File: src/rtl/alu_issue_unit_if.sv
// Instruction, ALU and debug signals between an issuing agent and alu_issue_unit.
// The master modport is the issuer/ALU side; the slave modport is the unit.
interface alu_issue_unit_if;
  logic       instr_valid;
  logic       instr_ready;
  logic [2:0] opcode;
  logic [2:0] dest;
  logic [2:0] src1;
  logic [2:0] src2;
  logic [7:0] imm;
  logic       imm_sel;
  logic [7:0] alu_data1;
  logic [7:0] alu_data2;
  logic [2:0] alu_select;
  logic [7:0] alu_result;
  logic       done;
  logic [2:0] dbg_addr;
  logic [7:0] dbg_data;

  modport master (
    output instr_valid, opcode, dest, src1, src2, imm, imm_sel, alu_result, dbg_addr,
    input  instr_ready, alu_data1, alu_data2, alu_select, done, dbg_data
  );

  modport slave (
    input  instr_valid, opcode, dest, src1, src2, imm, imm_sel, alu_result, dbg_addr,
    output instr_ready, alu_data1, alu_data2, alu_select, done, dbg_data
  );
endinterface

File: src/rtl/alu_issue_unit.sv
// Issues one instruction at a time to an external ALU from an 8x8 register file,
// waits an opcode-dependent number of cycles, then writes the ALU result back.
module alu_issue_unit #(
  parameter int unsigned ADD_WAIT   = 2,
  parameter int unsigned LOGIC_WAIT = 1
) (
  input  logic           clk,
  input  logic           reset,
  alu_issue_unit_if.slave bus
);

  typedef enum logic [0:0] {
    IDLE = 1'b0,
    EXEC = 1'b1
  } state_t;

  state_t      state_r;
  state_t      next_state_s;
  logic [7:0]  regs_r [8];
  logic [3:0]  wait_cnt_r;
  logic [2:0]  dest_r;
  logic [7:0]  alu_data1_r;
  logic [7:0]  alu_data2_r;
  logic [2:0]  alu_select_r;
  logic        done_r;
  logic        accept_s;
  logic        writeback_s;

  // Reserved opcodes still take one cycle so the FSM always returns to IDLE.
  function automatic logic [3:0] wait_for(input logic [2:0] op);
    logic [3:0] w;
    case (op)
      3'b001:                 w = 4'(ADD_WAIT);
      3'b000, 3'b010, 3'b011: w = 4'(LOGIC_WAIT);
      default:                w = 4'd1;
    endcase
    return w;
  endfunction

  // State register.
  always_ff @(posedge clk) begin
    if (!reset) begin
      state_r <= IDLE;
    end else begin
      state_r <= next_state_s;
    end
  end

  // Next-state decode plus the accept and write-back strobes.
  always_comb begin
    next_state_s = state_r;
    accept_s     = 1'b0;
    writeback_s  = 1'b0;
    case (state_r)
      IDLE: begin
        if (bus.instr_valid) begin
          accept_s     = 1'b1;
          next_state_s = EXEC;
        end else begin
          next_state_s = IDLE;
        end
      end
      EXEC: begin
        if (wait_cnt_r == 4'd1) begin
          writeback_s  = 1'b1;
          next_state_s = IDLE;
        end else begin
          next_state_s = EXEC;
        end
      end
      default: begin
        next_state_s = IDLE;
      end
    endcase
  end

  // Operand latch, wait countdown, register write-back and DONE pulse.
  always_ff @(posedge clk) begin
    if (!reset) begin
      for (int i = 0; i < 8; i++) begin
        regs_r[i] <= 8'h00;
      end
      alu_data1_r  <= 8'h00;
      alu_data2_r  <= 8'h00;
      alu_select_r <= 3'b000;
      dest_r       <= 3'b000;
      wait_cnt_r   <= 4'd0;
      done_r       <= 1'b0;
    end else begin
      done_r <= writeback_s;
      if (accept_s) begin
        alu_data1_r  <= regs_r[bus.src1];
        alu_data2_r  <= bus.imm_sel ? bus.imm : regs_r[bus.src2];
        alu_select_r <= bus.opcode;
        dest_r       <= bus.dest;
        wait_cnt_r   <= wait_for(bus.opcode);
      end else if (writeback_s) begin
        regs_r[dest_r] <= bus.alu_result;
        wait_cnt_r     <= 4'd0;
      end else if (state_r == EXEC) begin
        wait_cnt_r <= wait_cnt_r - 4'd1;
      end else begin
        wait_cnt_r <= wait_cnt_r;
      end
    end
  end

  assign bus.instr_ready = (state_r == IDLE);
  assign bus.alu_data1   = alu_data1_r;
  assign bus.alu_data2   = alu_data2_r;
  assign bus.alu_select  = alu_select_r;
  assign bus.done        = done_r;
  assign bus.dbg_data    = regs_r[bus.dbg_addr];

endmodule

File: src/flat_wrapper.sv
// flat-port wrapper written by rule: the top's interface ports become plain ports
module alu_issue_unit_flat 
#(
  parameter int unsigned ADD_WAIT   = 2,
  parameter int unsigned LOGIC_WAIT = 1
)
  (clk, reset, bus_instr_valid, bus_opcode, bus_dest, bus_src1, bus_src2, bus_imm, bus_imm_sel, bus_alu_result, bus_dbg_addr, bus_instr_ready, bus_alu_data1, bus_alu_data2, bus_alu_select, bus_done, bus_dbg_data);
  alu_issue_unit_if bus_i ();
  input  logic clk;
  input  logic reset;
  input wire logic [$bits(bus_i.instr_valid)-1:0] bus_instr_valid;
  input wire logic [$bits(bus_i.opcode)-1:0] bus_opcode;
  input wire logic [$bits(bus_i.dest)-1:0] bus_dest;
  input wire logic [$bits(bus_i.src1)-1:0] bus_src1;
  input wire logic [$bits(bus_i.src2)-1:0] bus_src2;
  input wire logic [$bits(bus_i.imm)-1:0] bus_imm;
  input wire logic [$bits(bus_i.imm_sel)-1:0] bus_imm_sel;
  input wire logic [$bits(bus_i.alu_result)-1:0] bus_alu_result;
  input wire logic [$bits(bus_i.dbg_addr)-1:0] bus_dbg_addr;
  output wire logic [$bits(bus_i.instr_ready)-1:0] bus_instr_ready;
  output wire logic [$bits(bus_i.alu_data1)-1:0] bus_alu_data1;
  output wire logic [$bits(bus_i.alu_data2)-1:0] bus_alu_data2;
  output wire logic [$bits(bus_i.alu_select)-1:0] bus_alu_select;
  output wire logic [$bits(bus_i.done)-1:0] bus_done;
  output wire logic [$bits(bus_i.dbg_data)-1:0] bus_dbg_data;
  assign bus_i.instr_valid = bus_instr_valid;
  assign bus_i.opcode = bus_opcode;
  assign bus_i.dest = bus_dest;
  assign bus_i.src1 = bus_src1;
  assign bus_i.src2 = bus_src2;
  assign bus_i.imm = bus_imm;
  assign bus_i.imm_sel = bus_imm_sel;
  assign bus_i.alu_result = bus_alu_result;
  assign bus_i.dbg_addr = bus_dbg_addr;
  assign bus_instr_ready = bus_i.instr_ready;
  assign bus_alu_data1 = bus_i.alu_data1;
  assign bus_alu_data2 = bus_i.alu_data2;
  assign bus_alu_select = bus_i.alu_select;
  assign bus_done = bus_i.done;
  assign bus_dbg_data = bus_i.dbg_data;
  alu_issue_unit #(.ADD_WAIT(ADD_WAIT), .LOGIC_WAIT(LOGIC_WAIT)) u_core (.clk(clk), .reset(reset), .bus(bus_i));
endmodule
File: config.mk
export PLATFORM = ihp-sg13g2
export DESIGN_NAME = alu_issue_unit_flat
export DESIGN_NICKNAME = d
export VERILOG_FILES = /design/src/rtl/alu_issue_unit_if.sv /design/src/rtl/alu_issue_unit.sv /design/src/flat_wrapper.sv
export SDC_FILE = /design/constraint.sdc
export NUM_CORES = 1
export LEC_CHECK = 0
export ABC_AREA = 1
export BUFFER_PORTS_ARGS = -buffer_cell sg13g2_buf_2
export CAP_MARGIN = 20
export CORE_UTILIZATION = 45
export DETAILED_ROUTE_END_ITERATION = 6
export PLACE_DENSITY = 0.75
export SKIP_CTS_REPAIR_TIMING = 1
export SYNTH_ARGS = -nofsm -noshare
export SYNTH_HDL_FRONTEND = slang
export SYNTH_SLANG_ARGS = --single-unit
export TNS_END_PERCENT = 20
File: constraint.sdc
create_clock -name clk -period 2.85 [get_ports clk]
set_clock_uncertainty 0.15 [all_clocks]
set_input_delay 0.285 -clock clk [delete_from_list [all_inputs] [get_ports clk]]
set_output_delay 0.285 -clock clk [all_outputs]
set_load 0.02 [all_outputs]
==> results of run 1 <==
final timing paths:
| path | from | endpoint | slack (ps) | depth (start not counted) |
|---|---|---|---|---|
| worst min register to register | u_core.bus.alu_select[0] | u_core.bus.alu_select[0] | 140 | 2 |
| worst max-delay path | bus_dbg_addr[2] | bus_dbg_data[3] | 970 | 9 |
| worst max register to register | u_core.wait_cnt_r[0] | u_core.regs_r[0][0] | 1140 | 9 |
| worst min-delay path | bus_opcode[2] | u_core.bus.alu_select[2] | 30 | 3 |
cell usage after synthesis (9+ instances only):
| master | n |
|---|---|
| buf_2 | 19 |
| o21ai_1 | 64 |
| nand2b_1 | 28 |
| inv_1 | 62 |
| buf_1 | 42 |
| dfrbpq_1 | 92 |
| a21oi_1 | 105 |
| nand3_1 | 186 |
| nor2b_1 | 9 |
| nor2_1 | 17 |
| nand2_1 | 154 |
| a22oi_1 | 16 |
stage by stage:
stage | total power, mW | cells | utilization [%] | hold slack (ps) | worst slack (ps)
final | 3.348 | 1008 | 54.17 | 33.90 | 973.2
after global routing | 3.451 | 1008 | 54.17 | 10.86 | 894.4
after CTS | 3.360 | 1008 | 54.17 | 9.227 | 1016
after detailed placement | 2.121 | 987 | 50.86 | 130.2 | 1015
after global placement | 2.116 | 987 | 50.86 | 125.3 | 1047
after floorplan | 2.028 | 916 | - | 119.9 | 1516
cells in the final DEF (no fill, tap or decap):
cell / synthesis / routed
a21o_1: 1 / 1
a21oi_1: 105 / 105
a221oi_1: 1 / 1
a22oi_1: 16 / 16
buf_1: 42 / 81
buf_16: 0 / 16
buf_2: 19 / 63
buf_8: 8 / 1
dfrbpq_1: 92 / 92
inv_1: 62 / 66
inv_2: 1 / 1
inv_4: 2 / 2
nand2_1: 154 / 154
nand2_2: 8 / 8
nand2b_1: 28 / 28
nand3_1: 186 / 186
nor2_1: 17 / 17
nor2_2: 1 / 1
nor2b_1: 9 / 9
nor3_1: 2 / 2
nor3_2: 2 / 2
o21ai_1: 64 / 64
tiehi: 1 / 92
routing by layer:
metal | GRT usage, % | up-vias
Metal5 | 0 | -
Metal4 | 0.2236 | 8
Metal3 | 16.20 | 198
Metal2 | 23.69 | 2696
Metal1 | - | 3116
sequential cells by signal, summed over array words and instances, names as in the netlist:
signal,count
u_core.bus.alu_data1,8
u_core.state_r,1
u_core.bus.alu_data2,8
u_core.bus.done,1
u_core.wait_cnt_r,4
u_core.regs_r,64
u_core.bus.alu_select,3
u_core.dest_r,3
kinds of logic after synthesis:
family,after synthesis,share of synthesized area [%]
AO/OA/AOI/OAI,187,16.13
buffers and inverters,138,10.14
flip-flops,92,41.92
other,1,0.06750
AND/OR/NAND/NOR,407,31.74
where the power goes:
| part | internal, mW | switching, mW |
|---|---|---|
| clock network | 0.844 | 0.392 |
| logic | 0.0959 | 0.206 |
| registers | 1.79 | 0.0160 |
cell type report:
cell class                      count  area, um^2
Multi-Input combinational cell    594        5147
Clock buffer                       17       749.3
Tie cell                           92       667.7
Fill cell                        1388       10680
Sequential cell                    92        4507
Clock inverter                      4       21.77
Timing Repair Buffer              144        1159
Inverter                           65       366.5
critical path, stage by stage:
cell and delay, ps:
buf_2 70, buf_1 130, buf_1 180, buf_1 190, buf_1 200, nand2_1 80
a21oi_1 90, a22oi_1 80, buf_2 120
==> flow_summary_export.csv, run 1 <==
group,metric,value,unit
floorplan,core_area,0.02330,mm^2
final_layout,fin_area,0.01262,mm^2
setup_path,startpoint_type,"input port",
logic_synthesis,synth.area.top_cells,"dfrbpq_1, nand3_1, nand2_1",
logic_synthesis,netlist_area,0.01075,mm^2
routing,ant_nets,0,
sta,timing.final.crit_period,1877,ps
power_and_ir_drop,powerDensity,265.3,mW/mm^2
placed_design,dpl_cell_area,0.01185,mm^2
floorplan,dieArea,0.03594,mm^2
sta,max_freq,532.8,MHz
floorplan,die_x,189.6,um
logic_synthesis,avgSynthCellArea,13.03,um^2
setup_path,crit_arrival,1440,ps
routing,routed-via-count,6018,
clocking,cts_tree,"built",
logic_synthesis,synthCells,825,
routing,routed.top_layer,"Metal5",
logic_synthesis,synth-seq-area-share,41.92,%
sta,post-route-period-util,65.85,%
routing,wl,25960,um
routing,drt-metal2-wl,12600,um
logic_synthesis,yosysWarnings,1,
grt,grt_pass1_vias,5904,
setup_path,timing.critical_path.to_type,"primary output",
grt,antenna_found_initial,0,
sta,drv_fanout,1,
sta,worst_slew_pin_slew,369.3,ps
status,outcome,"finished, violations left",
routing,drt_iter0_markers,474,
logic_synthesis,synth_flop_cell,"dfrbpq_1",
clocking,numCtsBuffers,17,
logic_synthesis,synth_cell_types,23,
final_layout,n_antenna_cell,0,
power_and_ir_drop,p_leak,719.0,nW
final_layout,drive_gt1_share,9.325,%
routing,routedWlPerCell,25.75,um
floorplan,initial_core_util,46.15,%
floorplan,rows,40,
logic_synthesis,synth_top_cell_area_share,41.92,%
sta,max_slew_margin,85.27,%
placed_design,gp_congestion,0.5711,
status,violations,"max-fanout violations",
placed_design,numPortBuffers,63,
sta,finalHoldViolCount,0,
floorplan,taps,0,
setup_path,cp_max_fo,8,
setup_path,worstSetupPathType,"input port to primary output",
min_path,hold_class,"input port to flop",
clocking,clockBufferDepth,2,
logic_synthesis,yosysTopAreaCell,"dfrbpq_1",
floorplan,dieHeight,189.6,um
routing,drcViolationCount,0,
sta,rsz0062_at_grt,"no",
clocking,clk_transition_reported_paths,30,ps
final_layout,area_growth_syn_to_layout,17.36,%
floorplan,pin_count,64,
routing,drtPass1Iterations,5,
sta,setup_viol,0,
clocking,cts_max_level,4,
grt,grt_pass1_wl,39930,um
logic_synthesis,synth-seq-cells,92,
sta,setup_tns,0,ps
grt,grt_usage,9.825,%
sta,slew_violations,0,
final_layout,final_nets,1041,
clocking,clock-sinks,92,
routing,metal4WireLength,1159,um
placed_design,hpwl,20690,um
flow_run,cap_violations,0,
setup_path,crit_required,2410,ps
power_and_ir_drop,max-vdd-ir-drop,4262,uV
grt,overflow,0,
clocking,clock-root-buffer,"buf_8",
routing,avgViaCountPerCell,5.970,
grt,grt_start_max_net_pins,17,
clocking,clk_latency,300,ps
routing,metal3_length,12120,um
Note: power is estimated with default switching activity, not from simulation.
==> run 2: changes to the inputs <==
==> constraint.sdc (replaced) <==
create_clock -name clk -period 1.87 [get_ports clk]
set_clock_uncertainty 0.15 [all_clocks]
set_input_delay 0.187 -clock clk [delete_from_list [all_inputs] [get_ports clk]]
set_output_delay 0.187 -clock clk [all_outputs]
set_load 0.02 [all_outputs]
==> run 2 against run 1 <==
Compared with the run above: the flow still finishes with violations (max-fanout violations); via count up 1.6%; die area unchanged; global-route usage up 0.26 points; register-to-register slack worse by 830 ps; worst setup slack worse by 660 ps; critical path depth down 1; critical endpoint is now u_core.regs_r[5][0].
==> flow_summary_export.csv, run 2 (synthesis results as in run 1) <==
group,metric,value,unit
clocking,cts_max_level,4,
clocking,clk_latency,300,ps
grt,grt_pass1_vias,5969,
sta,timing.final.crit_period,1562,ps
grt,grt_start_max_net_pins,17,
final_layout,fin_util,55.67,%
routing,wl,27170,um
placed_design,numPortBuffers,63,
status,violations,"max-fanout violations",
routing,drcViolationCount,0,
min_path,hold_class,"input port to flop",
floorplan,dieArea,0.03594,mm^2
final_layout,area_growth_syn_to_layout,20.62,%
grt,grt_pass1_wl,40980,um
sta,setup_tns,0,ps
clocking,cts_tree,"built",
clocking,clock-sinks,92,
floorplan,taps,0,
sta,setup_viol,0,
routing,routed-via-count,6115,
final_layout,n_antenna_cell,0,
routing,metal3_length,12280,um
routing,drtPass1Iterations,5,
flow_run,cap_violations,0,
setup_path,cp_max_fo,8,
floorplan,die_x,189.6,um
placed_design,hpwl,20790,um
final_layout,drive_gt1_share,9.787,%
floorplan,initial_core_util,46.15,%
setup_path,crit_arrival,1590,ps
clocking,clk_transition_reported_paths,30,ps
sta,post-route-period-util,83.52,%
setup_path,timing.critical_path.to_type,"flop",
sta,worst_slew_pin_slew,436.8,ps
sta,drv_fanout,1,
status,outcome,"finished, violations left",
floorplan,dieHeight,189.6,um
sta,max_slew_margin,82.58,%
sta,max_freq,640.3,MHz
routing,drt_iter0_markers,542,
routing,routedWlPerCell,26.33,um
floorplan,pin_count,64,
final_layout,final_common_cell,"nand3_1",
routing,metal4WireLength,1243,um
power_and_ir_drop,p_leak,698.2,nW
power_and_ir_drop,max-vdd-ir-drop,9997,uV
final_layout,most-common-layout-cells,"nand3_1, nand2_1, a21oi_1",
floorplan,core_area,0.02330,mm^2
floorplan,rows,40,
grt,grt_usage,10.09,%
power_and_ir_drop,powerDensity,397.6,mW/mm^2
clocking,clock-root-buffer,"buf_8",
grt,overflow,0,
power_and_ir_drop,p_total,5.157,mW
final_layout,regMostFlops,"u_core.regs_r",
placed_design,gp_congestion,0.5336,
routing,ant_nets,0,
clocking,clockBufferDepth,2,
clocking,numCtsBuffers,17,
setup_path,startpoint_type,"flop",
sta,finalHoldViolCount,0,
grt,antenna_found_initial,0,
setup_path,worstSetupPathType,"flop to flop",
routing,avgViaCountPerCell,5.925,
routing,drt-metal2-wl,13650,um
final_layout,final_nets,1065,
final_layout,largest_reg_flops,64,
sta,slew_violations,0,
sta,rsz0062_at_grt,"no",
setup_path,crit_required,1900,ps
[run 2: final timing paths]
kind                             start                  end  slack, ps  cells past startpoint
hold reg to reg    u_core.regs_r[4][3]  u_core.regs_r[4][3]        140                      2
setup reg to reg  u_core.wait_cnt_r[0]  u_core.regs_r[5][0]        310                      8
hold / removal       bus_alu_result[1]  u_core.regs_r[5][1]         10                      3
setup / recovery  u_core.wait_cnt_r[0]  u_core.regs_r[5][0]        310                      8
[run 2: cell type report]
class,instances,area (um^2)
Sequential cell,92,4507
Fill cell,1388,10330
Inverter,65,366.5
Clock inverter,4,21.77
Multi-Input combinational cell,594,5147
Clock buffer,17,749.3
Tie cell,92,667.7
Timing Repair Buffer,168,1510
[run 2: critical path, cell delays in order, from the launching register on]
cell	delay (ps)
dfrbpq_1	220
inv_4	40
nor2_2	40
nand3_1	210
nor3_2	230
buf_2	180
buf_1	180
nand3_1	110
nand2_1	60
[run 2: layer usage]
| metal | global-route usage (%) | up-vias | share of wire, % |
|---|---|---|---|
| Metal5 | 0 | - | 0 |
| Metal4 | 0.2112 | 0 | 4.6 |
| Metal3 | 16.28 | 215 | 45 |
| Metal2 | 24.79 | 2739 | 50 |
| Metal1 | - | 3161 | - |
[run 2: stage by stage]
step	hold WS [ps]	area, um^2	setup WS (ps)	instances
6_report	11.12	12970	308.2	1032
3_5_place_dp	134.1	11900	347.3	993
5_1_grt	0.4888	12970	181.6	1032
3_3_place_gp	129.6	11900	397.8	993
4_1_cts	-104.2	12680	305.8	1014
2_1_floorplan	119.9	11410	731.9	916
[run 2: where the power goes]
| group | switching, mW | internal [mW] |
|---|---|---|
| Sequential | 0.0248 | 2.73 |
| Combinational | 0.325 | 0.170 |
| Clock | 0.617 | 1.29 |
==> run 3: changes to the inputs <==
--- a/config.mk
+++ b/config.mk
@@ -5,12 +5,12 @@
 export SDC_FILE = /design/constraint.sdc
 export NUM_CORES = 1
 export LEC_CHECK = 0
-export ABC_AREA = 1
+export ABC_AREA = 0
 export BUFFER_PORTS_ARGS = -buffer_cell sg13g2_buf_2
 export CAP_MARGIN = 20
 export CORE_UTILIZATION = 45
 export DETAILED_ROUTE_END_ITERATION = 6
-export PLACE_DENSITY = 0.75
+export PLACE_DENSITY = 0.78
 export SKIP_CTS_REPAIR_TIMING = 1
 export SYNTH_ARGS = -nofsm -noshare
 export SYNTH_HDL_FRONTEND = slang
==> constraint.sdc (replaced) <==
create_clock -name clk -period 1.3 [get_ports clk]
set_clock_uncertainty 0.15 [all_clocks]
set_input_delay 0.13 -clock clk [delete_from_list [all_inputs] [get_ports clk]]
set_output_delay 0.13 -clock clk [all_outputs]
set_load 0.02 [all_outputs]
==> run 3 against run 2 <==
Compared with the run above: the run still ends with max-fanout violations unresolved; sequential power rose by 43%; first-iteration DRC count fell by 45%; global-route usage fell by 1.4 points; clock-buffer cell count did not move; critical path depth fell by 3; cell count fell by 26%; synthesized cell count fell by 33%; non-clock buffer count fell by 13; hold slack got worse by 9.7 ps; critical path type unchanged; largest power group unchanged; highest routed layer is now Metal5.
==> flow_summary_export.csv, run 3 <==
group,metric,value,unit
logic_synthesis,synth_flop_cell,"dfrbpq_1",
power_and_ir_drop,p_leak,679.6,nW
floorplan,dieArea,0.03474,mm^2
floorplan,initial_core_util,46.41,%
routing,drtPass1Iterations,5,
floorplan,rows,39,
final_layout,largest_reg_flops,64,
final_layout,final_nets,797,
grt,grt_pass1_wl,33540,um
status,outcome,"finished, violations left",
sta,max_freq,778.0,MHz
logic_synthesis,synth_top_cell_area_share,43.71,%
grt,grt_pass1_vias,4695,
final_layout,fill_cells,1132,
grt,antenna_found_initial,0,
sta,rsz0062_at_grt,"yes",
grt,overflow,0,
status,violations,"max-fanout violations",
setup_path,worstReg2RegEnd,"u_core.regs_r[7][7]",
clocking,clock-sinks,92,
setup_path,reg2reg_depth,5,
clocking,cts_tree,"built",
logic_synthesis,yosysWarnings,1,
clocking,clk_latency,300,ps
logic_synthesis,synth.area.top_cells,"dfrbpq_1, mux2_1, mux4_1",
logic_synthesis,synth_cell_types,25,
setup_path,timing.critical_path.from,"u_core.wait_cnt_r[1]",
final_layout,most-common-layout-cells,"dfrbpq_1, tiehi, o21ai_1",
clocking,clk_transition_reported_paths,30,ps
grt,grt_usage,8.652,%
flow_run,cap_violations,0,
setup_path,cp_slowest_cell,"nor4_2",
floorplan,taps,0,
sta,slew_violations,0,
setup_path,r2r-start,"u_core.wait_cnt_r[1]",
final_layout,drive_gt1_share,14.40,%
floorplan,die_x,186.4,um
logic_synthesis,netlist_top_cells_count,"dfrbpq_1, o21ai_1, nand2b_1",
final_layout,area_growth_syn_to_layout,25.08,%
logic_synthesis,avgSynthCellArea,18.58,um^2
logic_synthesis,yosysMostFrequentCell,"dfrbpq_1",
sta,post-route-period-util,98.87,%
setup_path,cp_max_fo,8,
final_layout,fin_area,0.01290,mm^2
sta,timing.final.crit_period,1285,ps
final_layout,n_antenna_cell,0,
placed_design,gp_congestion,0.4554,
logic_synthesis,yosysTopAreaCell,"dfrbpq_1",
placed_design,hpwl,16200,um
setup_path,startpoint_type,"flop",
sta,drv_fanout,1,
sta,finalHoldViolCount,0,
sta,worst_hold_slack,1.465,ps
routing,drcViolationCount,0,
final_layout,regMostFlops,"u_core.regs_r",
setup_path,crit_required,1330,ps
setup_path,worstSetupPathType,"flop to flop",
routing,wl,22070,um
floorplan,dieHeight,186.4,um
setup_path,crit_chain,"or2_2, nor4_2, nand3_1, buf_8, mux2_1",
clocking,clock-root-buffer,"buf_8",
logic_synthesis,netlist_area,0.01031,mm^2
power_and_ir_drop,powerDensity,571.8,mW/mm^2
setup_path,critPathMaxStageDelay,200,ps
logic_synthesis,synthCells,555,
routing,routedWlPerCell,28.88,um
placed_design,dp_slack,-1.061,ps
power_and_ir_drop,max-vdd-ir-drop,10890,uV
sta,max_slew_margin,89.75,%
sta,worst_slack,14.70,ps
min_path,hold_class,"input port to flop",
grt,grt_start_max_net_pins,17,
logic_synthesis,synth-seq-area-share,43.71,%
logic_synthesis,synth-seq-cells,92,
final_layout,final-instance-count-excl-fill,764,
routing,routed-via-count,4716,
routing,drt_iter0_markers,300,
routing,ant_nets,0,
setup_path,rrSetupSlack,10,ps
final_layout,fin_util,58.04,%
sta,setup_viol,0,
clocking,numCtsBuffers,17,
floorplan,core_area,0.02222,mm^2
power_and_ir_drop,p_total,7.375,mW
placed_design,dpl_cell_area,0.01168,mm^2
clocking,cts_max_level,4,
setup_path,crit_arrival,1310,ps
floorplan,pin_count,64,
setup_path,crit_path_end,"u_core.regs_r[7][7]",
setup_path,timing.critical_path.to_type,"flop",
placed_design,numPortBuffers,63,
sta,worst_slew_pin_slew,256.9,ps
clocking,clockBufferDepth,2,
sta,setup_tns,0,ps
routing,avgViaCountPerCell,6.173,
placed_design,dp.cells,715,
-- run 3: cell count changes after synthesis, sizes merged, moves of 7 or more --
cell	previous run	this run
nand3	186	5
nand2	162	16
a21oi	105	18
mux2	0	72
and2	0	66
inv	65	2
nand2b	28	74
mux4	0	32
o21ai	64	86
a22oi	16	0
buf	73	58
nor2	18	5
and3	0	7
-- run 3: final cells by class --
cell class | count | area (um^2) | area share [%]
timing repair buffer | 155 | 1667 | 12.93
clock buffer | 17 | 749.3 | 5.810
inverter | 2 | 10.89 | 0.08441
multi-input combinational | 402 | 5273 | 40.88
sequential | 92 | 4507 | 34.95
clock inverter | 4 | 21.77 | 0.1688
tie | 92 | 667.7 | 5.177
-- run 3: kinds of logic (layout without fill, tap and decap cells) --
logic type | after synthesis | count (layout) | synth area share (%)
simple gates | 190 | 190 | 16.91
compound gates | 108 | 108 | 9.678
mux | 104 | 104 | 24.49
flops | 92 | 92 | 43.71
buf+inv | 60 | 178 | 5.138
other cells | 1 | 92 | 0.07039
-- run 3: worst min path at each step --
stage	from	end	slack, ps	cells past startpoint
after floorplan	bus_opcode[0]	u_core.bus.alu_select[0]	90	2
after global placement	u_core.bus.alu_select[2]	u_core.bus.alu_select[2]	140	2
after detailed placement	u_core.bus.alu_select[2]	u_core.bus.alu_select[2]	150	2
after CTS	bus_opcode[0]	u_core.bus.alu_select[0]	-160	3
after global routing	bus_imm[2]	u_core.bus.alu_data2[2]	20	4
final	bus_imm[2]	u_core.bus.alu_data2[2]	1	4
-- run 3: critical path, delay by kind of cell (launching register included) --
kind                   cells  cell delay, ps
buffers and inverters      1             140
flip-flops                 1             180
multiplexers               1             150
AND/OR/NAND/NOR            3             540
-- run 3: routing by layer --
layer   routed length (um)  track usage (%)  up-vias  share of wire, %
Metal1                   -                -     2368                 -
Metal3                9370            12.89      170                42
Metal4                1175           0.3218        4               5.3
Metal2               11490            22.43     2174                52
Metal5                  31                0        -              0.14
-- run 3: power by group --
group | switching [mW] | total [mW] | internal, mW
Combinational | 0.343 | 0.676 | 0.333
Clock | 0.894 | 2.75 | 1.85
Sequential | 0.0333 | 3.95 | 3.92
Total | 1.27 | 7.37 | 6.10
